--- src/rtl/hdlc_tx_framer.sv ---
// hdlc_tx_framer: HDLC transmit framer. Wraps a byte stream in opening and
// closing flags (0x7E), stuffs a 0 after every five consecutive 1s in the
// data/FCS region, and aborts the frame (0 + seven 1s) on request, on
// underrun, or when the byte limit is reached.
//
// Optional feature macro: HDLC_TX_FCS_EN -- when defined, a CRC-16/X.25 FCS
// is appended after the last data byte. Otherwise no CRC logic is built.
//
// Ports:
//   Clk, Rst           clock, asynchronous active-low reset
//   Tx_Start           one-cycle frame request (honoured only in IDLE)
//   Tx_Data/Valid/Last byte input, LSB first; transfer on Tx_Valid&&Tx_Ready
//   Tx_Ready           byte accepted this cycle
//   Tx_AbortFrame      abort the frame in progress
//   Tx                 registered serial line, idles at 1
//   Tx_ValidFrame      frame (or abort pattern) on the line
//   Tx_AbortedTrans    sticky: last frame ended by abort
//   Tx_Done            one-cycle pulse after a normal end flag
module hdlc_tx_framer #(
    parameter int MAX_BYTES = 128
) (
    input  logic       Clk,
    input  logic       Rst,
    input  logic       Tx_Start,
    input  logic [7:0] Tx_Data,
    input  logic       Tx_Valid,
    input  logic       Tx_Last,
    output logic       Tx_Ready,
    input  logic       Tx_AbortFrame,
    output logic       Tx,
    output logic       Tx_ValidFrame,
    output logic       Tx_AbortedTrans,
    output logic       Tx_Done
);
    localparam int         CW   = $clog2(MAX_BYTES + 1);
    localparam logic [7:0] FLAG = 8'b0111_1110;

    typedef enum logic [2:0] {IDLE, START_FLAG, DATA, FCS, END_FLAG, ABORT} state_t;

    // State/bitCnt/shReg describe the bit currently on Tx; the next-state
    // logic picks the following bit and Tx latches it.
    state_t        state, stateNext;
    logic [3:0]    bitCnt, bitNext;
    logic [15:0]   shReg, shNext;
    logic [2:0]    ones, onesNext;      // consecutive 1s up to and including Tx
    logic [CW-1:0] byteCnt, byteNext;
    logic          lastSeen, lastNext;  // Tx_Last byte already accepted
    logic          limitHit, limitNext; // MAX_BYTES accepted without Tx_Last
    logic          txNext, validNext, doneNext, abortedNext, load;
    logic          inFrame, unitEnd;
    logic [3:0]    lastIdx;

`ifdef HDLC_TX_FCS_EN
    logic [15:0] crc, crcNext;

    // Reflected CRC-16 (poly 0x1021 -> 0x8408), one byte LSB first.
    function automatic logic [15:0] crcByte(input logic [15:0] c, input logic [7:0] d);
        logic [15:0] r;
        r = c;
        for (int i = 0; i < 8; i++)
            r = (r >> 1) ^ ((r[0] ^ d[i]) ? 16'h8408 : 16'h0000);
        return r;
    endfunction
`endif

    assign inFrame = (state == START_FLAG) || (state == DATA) ||
                     (state == FCS) || (state == END_FLAG);
    assign lastIdx = (state == FCS) ? 4'd15 : 4'd7;
    // A byte/FCS unit is finished once its last bit is on the line and no
    // stuff bit is still owed.
    assign unitEnd = (bitCnt == lastIdx) && (ones != 3'd5);

    assign Tx_Ready = ((state == START_FLAG) && (bitCnt == 4'd7)) ||
                      ((state == DATA) && unitEnd && !lastSeen && !limitHit);

    always_comb begin
        stateNext   = state;
        bitNext     = bitCnt;
        shNext      = shReg;
        onesNext    = ones;
        byteNext    = byteCnt;
        lastNext    = lastSeen;
        limitNext   = limitHit;
        txNext      = 1'b1;
        doneNext    = 1'b0;
        abortedNext = Tx_AbortedTrans;
        load        = 1'b0;
`ifdef HDLC_TX_FCS_EN
        crcNext     = crc;
`endif
        if ((inFrame && Tx_AbortFrame) || (Tx_Ready && !Tx_Valid)) begin
            stateNext = ABORT;
            bitNext   = 4'd0;
            txNext    = 1'b0;
            onesNext  = 3'd0;
        end else begin
            case (state)
                IDLE: if (Tx_Start) begin
                    stateNext   = START_FLAG;
                    bitNext     = 4'd0;
                    txNext      = FLAG[0];
                    onesNext    = 3'd0;
                    byteNext    = '0;
                    lastNext    = 1'b0;
                    limitNext   = 1'b0;
                    abortedNext = 1'b0;
`ifdef HDLC_TX_FCS_EN
                    crcNext     = 16'hFFFF;
`endif
                end
                START_FLAG, END_FLAG: begin
                    if (bitCnt != 4'd7) begin
                        bitNext = bitCnt + 4'd1;
                        txNext  = FLAG[bitCnt[2:0] + 3'd1];
                    end else if (state == START_FLAG) begin
                        load = 1'b1;
                    end else begin
                        stateNext = IDLE;
                        doneNext  = 1'b1;
                    end
                end
                DATA, FCS: begin
                    if (ones == 3'd5) begin
                        // stuff bit: shift register holds still
                        txNext   = 1'b0;
                        onesNext = 3'd0;
                    end else if (bitCnt != lastIdx) begin
                        shNext   = shReg >> 1;
                        bitNext  = bitCnt + 4'd1;
                        txNext   = shReg[1];
                        onesNext = shReg[1] ? ones + 3'd1 : 3'd0;
                    end else if (Tx_Ready) begin
                        load = 1'b1;
                    end else if ((state == DATA) && lastSeen) begin
`ifdef HDLC_TX_FCS_EN
                        stateNext = FCS;
                        shNext    = ~crc;
                        bitNext   = 4'd0;
                        txNext    = ~crc[0];
                        onesNext  = ~crc[0] ? ones + 3'd1 : 3'd0;
`else
                        stateNext = END_FLAG;
                        bitNext   = 4'd0;
                        txNext    = FLAG[0];
                        onesNext  = 3'd0;
`endif
                    end else if (state == DATA) begin
                        // byte limit reached without Tx_Last
                        stateNext = ABORT;
                        bitNext   = 4'd0;
                        txNext    = 1'b0;
                        onesNext  = 3'd0;
                    end else begin
                        stateNext = END_FLAG;
                        bitNext   = 4'd0;
                        txNext    = FLAG[0];
                        onesNext  = 3'd0;
                    end
                end
                ABORT: begin
                    if (bitCnt != 4'd7) begin
                        bitNext = bitCnt + 4'd1;
                    end else begin
                        stateNext   = IDLE;
                        abortedNext = 1'b1;
                    end
                end
                default: stateNext = IDLE;
            endcase
            if (load) begin
                stateNext = DATA;
                shNext    = {8'h00, Tx_Data};
                bitNext   = 4'd0;
                txNext    = Tx_Data[0];
                onesNext  = Tx_Data[0] ? ones + 3'd1 : 3'd0;
                byteNext  = byteCnt + 1'b1;
                lastNext  = Tx_Last;
                limitNext = !Tx_Last && ((byteCnt + 1'b1) == CW'(MAX_BYTES));
`ifdef HDLC_TX_FCS_EN
                crcNext   = crcByte(crc, Tx_Data);
`endif
            end
        end
        validNext = (stateNext != IDLE);
    end

    always_ff @(posedge Clk or negedge Rst) begin
        if (!Rst) begin
            state           <= IDLE;
            bitCnt          <= '0;
            shReg           <= '0;
            ones            <= '0;
            byteCnt         <= '0;
            lastSeen        <= 1'b0;
            limitHit        <= 1'b0;
            Tx              <= 1'b1;
            Tx_ValidFrame   <= 1'b0;
            Tx_AbortedTrans <= 1'b0;
            Tx_Done         <= 1'b0;
        end else begin
            state           <= stateNext;
            bitCnt          <= bitNext;
            shReg           <= shNext;
            ones            <= onesNext;
            byteCnt         <= byteNext;
            lastSeen        <= lastNext;
            limitHit        <= limitNext;
            Tx              <= txNext;
            Tx_ValidFrame   <= validNext;
            Tx_AbortedTrans <= abortedNext;
            Tx_Done         <= doneNext;
        end
    end

`ifdef HDLC_TX_FCS_EN
    always_ff @(posedge Clk or negedge Rst) begin
        if (!Rst) crc <= 16'hFFFF;
        else      crc <= crcNext;
    end
`endif

endmodule

--- config.mk ---
export PLATFORM = asap7
export DESIGN_NAME = hdlc_tx_framer
export DESIGN_NICKNAME = d
export VERILOG_FILES = /design/src/rtl/hdlc_tx_framer.sv
export SDC_FILE = /design/constraint.sdc
export NUM_CORES = 1
export LEC_CHECK = 0
export BUFFER_PORTS_ARGS = -buffer_cell BUFx4_ASAP7_75t_R
export CORE_ASPECT_RATIO = 0.8
export CORE_UTILIZATION = 50
export CORNER = TC
export DETAILED_ROUTE_END_ITERATION = 10
export GPL_ROUTABILITY_DRIVEN = 1
export PLACE_DENSITY_LB_ADDON = 0.05
export SYNTH_ARGS = -nofsm -noshare
export SYNTH_HDL_FRONTEND = slang
export SYNTH_SLANG_ARGS = --single-unit
--- constraint.sdc ---
# times in ps, capacitances in fF
create_clock -name Clk -period 353 [get_ports Clk]
set_input_delay 35.3 -clock Clk [delete_from_list [all_inputs] [get_ports Clk]]
set_output_delay 35.3 -clock Clk [all_outputs]
set_load 5 [all_outputs]
==> out/qor.yml, run 1 <==
status:
  status: "finished, final reports clean"
placed_design:
  place_congestion: 0.5771
  dp_hpwl_um: 437.8
  dp.cells: 326
  place_ws_ps: 16.05
  postPlaceCellArea_um2: 35.52
  io_buffers: 18
synth:
  synth_area_per_cell_um2: 0.1373
  syn_area_um2: 31.03
  synth_top_area_cell: "DFFASRHQNx1"
  synth_cell_types: 38
  synth_flop_cell: "DFFASRHQNx1"
  synthArstFlopShare_pct: 100.0
  synth_top_cell_area_share_pct: 37.88
  synth_common_cells: "DFFASRHQNx1 (31), INVx1 (26), OA21x2 (18), AO21x1 (16), NAND2x1 (14)"
  synth_warnings: 1
  synth.most_common_cell: "DFFASRHQNx1"
  netlist_instances: 226
  yosysSeqAreaShare_pct: 37.88
  ys_ff_latch: 31
  synth_area_leaders: "DFFASRHQNx1 (38%), OA21x2 (5.9%), AO21x1 (4.5%)"
die:
  initial_core_util_pct: 52.54
  die_area_um2: 97.76
  die_h_um: 9.046
  row_count: 25
  coreArea_um2: 59.05
  die_width_um: 10.81
  ios: 19
cts:
  cts_tree: "built"
  cts_max_path_buffers: 2
  clkTransAtPathRegs_ps: 31
  clock_latency_ps: 51
  cts_root_buffer: "BUFx2"
  clock-sinks: 31
  numCtsBuffers: 5
  cts_htree_levels: 2
grt:
  grt_pass1_wl_um: 962
  grt.overflow.total: 0
  grt_usage_pct: 7.910
  grt_max_degree: 32
  grt_pass1_vias: 2120
power_and_ir_drop:
  intPower_mw: 0.2846
  ir_drop_uv: 2797
  switchingPower_mw: 0.2008
  p_sw_share_pct: 41.37
  comb_power_share_pct: 51.7
  p_per_area_nw_per_um2: 13300
  p_leak_nw: 29.00
  p_seq_share_pct: 33.7
  p_clk_share_pct: 14.7
  total_power_mw: 0.4854
detailed_routing:
  dr_wl_m4_um: 63
  wl_per_cell_um: 1.737
  ant_nets: 0
  first_pass_iters: 3
  dr.first_iter.drc_count: 52
  drc: 0
  num_vias: 2312
  m3_length_um: 268
  drt-total-wl_um: 582
  wl_m2_um: 233
  viasPerCell: 6.901
final_layout:
  final_nets: 298
  antenna_cells: 0
  fin_util_pct: 61.80
  fillerInstances: 348
  drive_above_1_share_pct: 30.88
  design_area_um2: 36.49
  layoutNonFillerInstCount: 335
  area_delta_synth_final_pct: 17.62
sta:
  final.setup.tns_ps: 0
  slew_headroom_pct: 74.65
  slew_viol_final: 0
  hold_slack_ps: 6.793
  period_share_pct: 97.45
  max_freq_ghz: 2.907
  worst_slew_pin_slew_ps: 81.13
  setup_viol: 0
  clock_skew_ps: 4.641
  rsz0062_at_grt: "true"
  postLayoutSetupSlackWorst_ps: 8.991
  period_needed_ps: 344.0
  hold_violations: 0
worst_setup_path:
  critical_path_required_ps: 318
  end_kind: "primary output"
  setup.worst_path.start_class: "register"
  cp_max_fo: 18
  crit_arrival_ps: 309
  crit_type: "register to primary output"
job:
  drv_cap: 0
worst_hold_path:
  hold_path_class: "primary input to asynchronous set/reset pin"
per-layer routing:
layer / GRT usage, % / share of wire, %
M2: 19.82 / 40
M6: 0 / 0
M7: 0 / 0
M4: 2.607 / 11
M5: 2.336 / 2.9
M3: 14.05 / 46
worst paths after layout:
check	cells past startpoint	end	slack (ps)	start
worst max-delay path	6	Tx_Ready	9	bitCnt[2]$_DFFE_PN0P_
worst max register to register	7	byteCnt[1]$_DFFE_PN0P_	23	bitCnt[2]$_DFFE_PN0P_
worst min-delay path	2	byteCnt[6]$_DFFE_PN0P_	7	Rst
max in group asynchronous	2	Tx$_DFF_PN1_	296	Rst
min in group Clk	2	lastSeen$_DFFE_PN0P_	12	Tx_Last
worst min register to register	1	shReg[7]$_DFFE_PN0P_	55	shReg[7]$_DFFE_PN0P_
power groups by stage:
stage	logic [mW]	clock network, mW	registers (mW)
floorplan	0.220	0	0.158
global placement	0.247	0	0.166
detailed placement	0.248	0	0.166
CTS	0.250	0.0717	0.163
global route	0.262	0.0747	0.166
finish	0.251	0.0712	0.163
critical path, cell delays in order (launching register included):
cell	delay, ps
DFFASRHQNx1	78
NOR3x2	26
AND5x2	52
AOI21x1	21
INVx4	14
BUFx6f	26
BUFx4	35
timing repair:
item,4_1_cts,5_1_grt
setup endpoints to repair,1,2
gates resized for setup,1,2
endpoints found under the hold margin,30,0
hold buffers,1,0
setup buffers,0,0
placed cells by master (no fill, tap or decap), types with 2 or more instances in the layout:
cell | synthesis | routed
AND2x2 | 11 | 11
AND3x1 | 12 | 12
AND4x1 | 5 | 5
AO21x1 | 16 | 16
AO21x2 | 2 | 2
AO32x1 | 5 | 5
AOI211x1 | 4 | 4
AOI21x1 | 11 | 11
BUFx2 | 4 | 7
BUFx3 | 1 | 11
BUFx4 | 0 | 18
BUFx8 | 0 | 2
DFFASRHQNx1 | 31 | 31
INVx1 | 26 | 26
NAND2x1 | 14 | 14
NOR2x1 | 8 | 7
OA211x2 | 4 | 4
OA21x2 | 18 | 18
OA31x2 | 2 | 2
OAI21x1 | 7 | 7
OAI22x1 | 4 | 4
OR2x2 | 3 | 3
OR3x1 | 13 | 13
OR4x1 | 6 | 6
TIEHIx1 | 1 | 31
XNOR2x2 | 2 | 2
state kept, by name, indices dropped and copies added, names as in the netlist:
name,cells
Tx,1
Tx_Done,1
shReg,7
Tx_AbortedTrans,1
Tx_ValidFrame,1
bitCnt,4
limitHit,1
state,3
byteCnt,8
lastSeen,1
ones,3
final cells by class:
type                    count  area (um2)  area share (%)
flip-flops and latches     31       11.75           32.20
repair buffers             31       3.018           8.270
well taps                  50       1.458           3.995
tie cells                  31       1.356           3.716
clock buffers               8      0.7873           2.157
multi-input cells         156       16.84           46.14
inverters                  28       1.283           3.516
cells by family after synthesis:
logic type / Yosys count / share of synthesized area (%)
simple gates: 77 / 24.11
compound gates: 76 / 28.43
buf+inv: 38 / 7.895
flops: 31 / 37.88
xor+xnor: 3 / 1.551
other cells: 1 / 0.1410
No activity file was read; power rests on OpenSTA's default activity.
==> inputs of run 2 (changes only) <==
==> constraint.sdc (replaced) <==
# times in ps, capacitances in fF
create_clock -name Clk -period 310 [get_ports Clk]
set_input_delay 31 -clock Clk [delete_from_list [all_inputs] [get_ports Clk]]
set_output_delay 31 -clock Clk [all_outputs]
set_load 5 [all_outputs]
==> out/qor.yml, run 2 (synthesis gave the netlist of run 1 again) <==
status:
  status: "finished with violations"  # was finished, final reports clean
  failed_checks: "negative setup slack"
sta:
  period_needed_ps: 311.2
  rsz0062_at_grt: "true"  # unchanged
  slew_viol_final: 0  # unchanged
  hold_violations: 0  # unchanged
  worst_slew_pin_slew_ps: 75.46  # was 81.13 ps
  postLayoutSetupSlackWorst_ps: -1.163  # was 8.991 ps
  setup_viol: 4  # was 0
  slew_headroom_pct: 76.42  # was 74.65%
  max_freq_ghz: 3.214
  clock_skew_ps: 4.183  # was 4.641 ps
  period_share_pct: 100.4
worst_setup_path:
  end_kind: "register"  # was primary output
  regToRegStartpoint: "state[1]$_DFF_PN0_"  # was bitCnt[2]$_DFFE_PN0P_
  crit_start: "state[1]$_DFF_PN0_"  # was bitCnt[2]$_DFFE_PN0P_
  rr_endpoint: "shReg[5]$_DFFE_PN0P_"  # was byteCnt[1]$_DFFE_PN0P_
  setup.worst_path.start_class: "register"  # unchanged
  crit_arrival_ps: 346  # was 309 ps
  cp_max_fo: 12  # was 18
  reg2reg_depth: 8  # was 7
  critPathCapture: "shReg[5]$_DFFE_PN0P_"  # was Tx_Ready
  r2r_slack_ps: -1  # was 23 ps
  critical_path_required_ps: 345  # was 318 ps
  crit_type: "register to register"  # was register to primary output
placed_design:
  place_congestion: 0.5543  # was 0.5771
  dp_hpwl_um: 465.5  # was 437.8 um
  io_buffers: 18  # unchanged
  place_ws_ps: -3.835  # was 16.05 ps
final_layout:
  regMostFlops: "byteCnt"  # unchanged
  final_nets: 325  # was 298
  layout_commonest_cell: "BUFx3"
  top_regs: "byteCnt: 8 flops, shReg: 7 flops, bitCnt: 4 flops"  # unchanged
  final_cell_mix: "BUFx3 (32), DFFASRHQNx1 (31), TIEHIx1 (31), INVx1 (25), OA21x2 (18)"  # was DFFASRHQNx1 (31), TIEHIx1 (31), INVx1 (26), OA21x2 (18), BUFx4 (18)
  area_delta_synth_final_pct: 26.79  # was 17.62%
  antenna_cells: 0  # unchanged
  largest_reg_flops: 8  # unchanged
  drive_above_1_share_pct: 37.50  # was 30.88%
grt:
  grt_pass1_wl_um: 975  # was 962 um
  grt.overflow.total: 0  # unchanged
  grt_usage_pct: 8.037  # was 7.910%
  grt_max_degree: 32  # unchanged
  grt_pass1_vias: 2215  # was 2120
die:
  row_count: 25  # unchanged
  die_h_um: 9.046  # unchanged
  die_area_um2: 97.76  # unchanged
  coreArea_um2: 59.05  # unchanged
  die_width_um: 10.81  # unchanged
  initial_core_util_pct: 52.54  # unchanged
  ios: 19  # unchanged
cts:
  cts_root_buffer: "BUFx2"  # unchanged
  cts_tree: "built"  # unchanged
  clock_latency_ps: 51  # about the same
  clock-sinks: 31  # unchanged
  cts_max_path_buffers: 2  # unchanged
  numCtsBuffers: 5  # unchanged
  cts_htree_levels: 2  # unchanged
  clkTransAtPathRegs_ps: 29  # was 31 ps
detailed_routing:
  wl_m2_um: 242  # was 233 um
  m3_length_um: 281  # was 268 um
  drt-total-wl_um: 605  # was 582 um
  viasPerCell: 6.724  # was 6.901
  num_vias: 2434  # was 2312
  first_pass_iters: 2  # was 3
  wl_per_cell_um: 1.671  # was 1.737 um
  drc: 0  # unchanged
  dr_wl_m4_um: 63  # unchanged
  dr.first_iter.drc_count: 48  # was 52
  ant_nets: 0  # unchanged
power_and_ir_drop:
  total_power_mw: 0.6041  # was 0.4854 mW
  ir_drop_uv: 3526  # was 2797 uV
  p_leak_nw: 34.87  # was 29.00 nW
  p_per_area_nw_per_um2: 15360  # was 13300 nW/um2
job:
  drv_cap: 0  # unchanged
worst_hold_path:
  hold_path_class: "primary input to asynchronous set/reset pin"  # unchanged
## run 2: worst min path at each step
stage | startpoint | end | slack [ps] | cells after the start
3_3_place_gp | Rst | byteCnt[3]$_DFFE_PN0P_ | 48 | 1
2_1_floorplan | Rst | Tx$_DFF_PN1_ | 4 | 0
5_1_grt | Rst | byteCnt[6]$_DFFE_PN0P_ | 3 | 2
4_1_cts | Rst | byteCnt[3]$_DFFE_PN0P_ | 3 | 2
6_report | Rst | byteCnt[3]$_DFFE_PN0P_ | 3 | 2
3_5_place_dp | Rst | byteCnt[3]$_DFFE_PN0P_ | 48 | 1
## run 2: metal layers
metal / vias to the layer above / GRT usage, % / share of wire (%)
M7: - / 0 / 0
M6: 0 / 0 / 0
M5: 0 / 2.695 / 3.0
M4: 22 / 2.650 / 10
M3: 158 / 15.25 / 46
M2: 1318 / 18.74 / 40
M1: 936 / - / -
## run 2: timing repair
action / CTS / global route
setup buffers: 3 / 5
cloned: 0 / 0
hold buffers: 1 / 0
setup endpoints to repair: 11 / 22
pin swaps: 6 / 12
gates resized for setup: 3 / 1
endpoints found under the hold margin: 31 / 0
## run 2: cell type report
class / count / area [um2]
tie cells: 31 / 1.356
inverters: 28 / 1.298
multi-input cells: 156 / 16.91
fillers: 343 / 19.71
well taps: 50 / 1.458
clock buffers: 8 / 0.7873
flip-flops and latches: 31 / 11.75
repair buffers: 58 / 5.774
## run 2: power breakdown
group          internal [mW]  leakage [nW]  switching [mW]
sequential             0.149          5.22          0.0284
combinational          0.176          28.8           0.171
clock                 0.0409         0.887          0.0397
total                  0.365          34.9           0.239
## run 2: stage by stage
stage / TNS (ps) / util, % / area, um2 / hold slack (ps) / instances
final: -2.585 / 66.62 / 39.34 / 3.322 / 362
after global routing: -38.69 / 66.62 / 39.34 / 2.606 / 362
after CTS: -1.044 / 65.75 / 38.83 / 2.984 / 357
after detailed placement: -9.402 / 63.60 / 37.56 / 48.37 / 345
after global placement: 0 / 63.60 / 37.56 / 47.96 / 345
after floorplan: -219.9 / - / 32.38 / 4.332 / 256
## run 2: critical path, stage by stage, from the launching register on
cell	delay, ps
DFFASRHQNx1	63
BUFx6f	25
AND2x2	25
XNOR2x2	42
AND2x2	25
AO21x2	42
BUFx3	30
OA21x2	25
AOI21x1	12
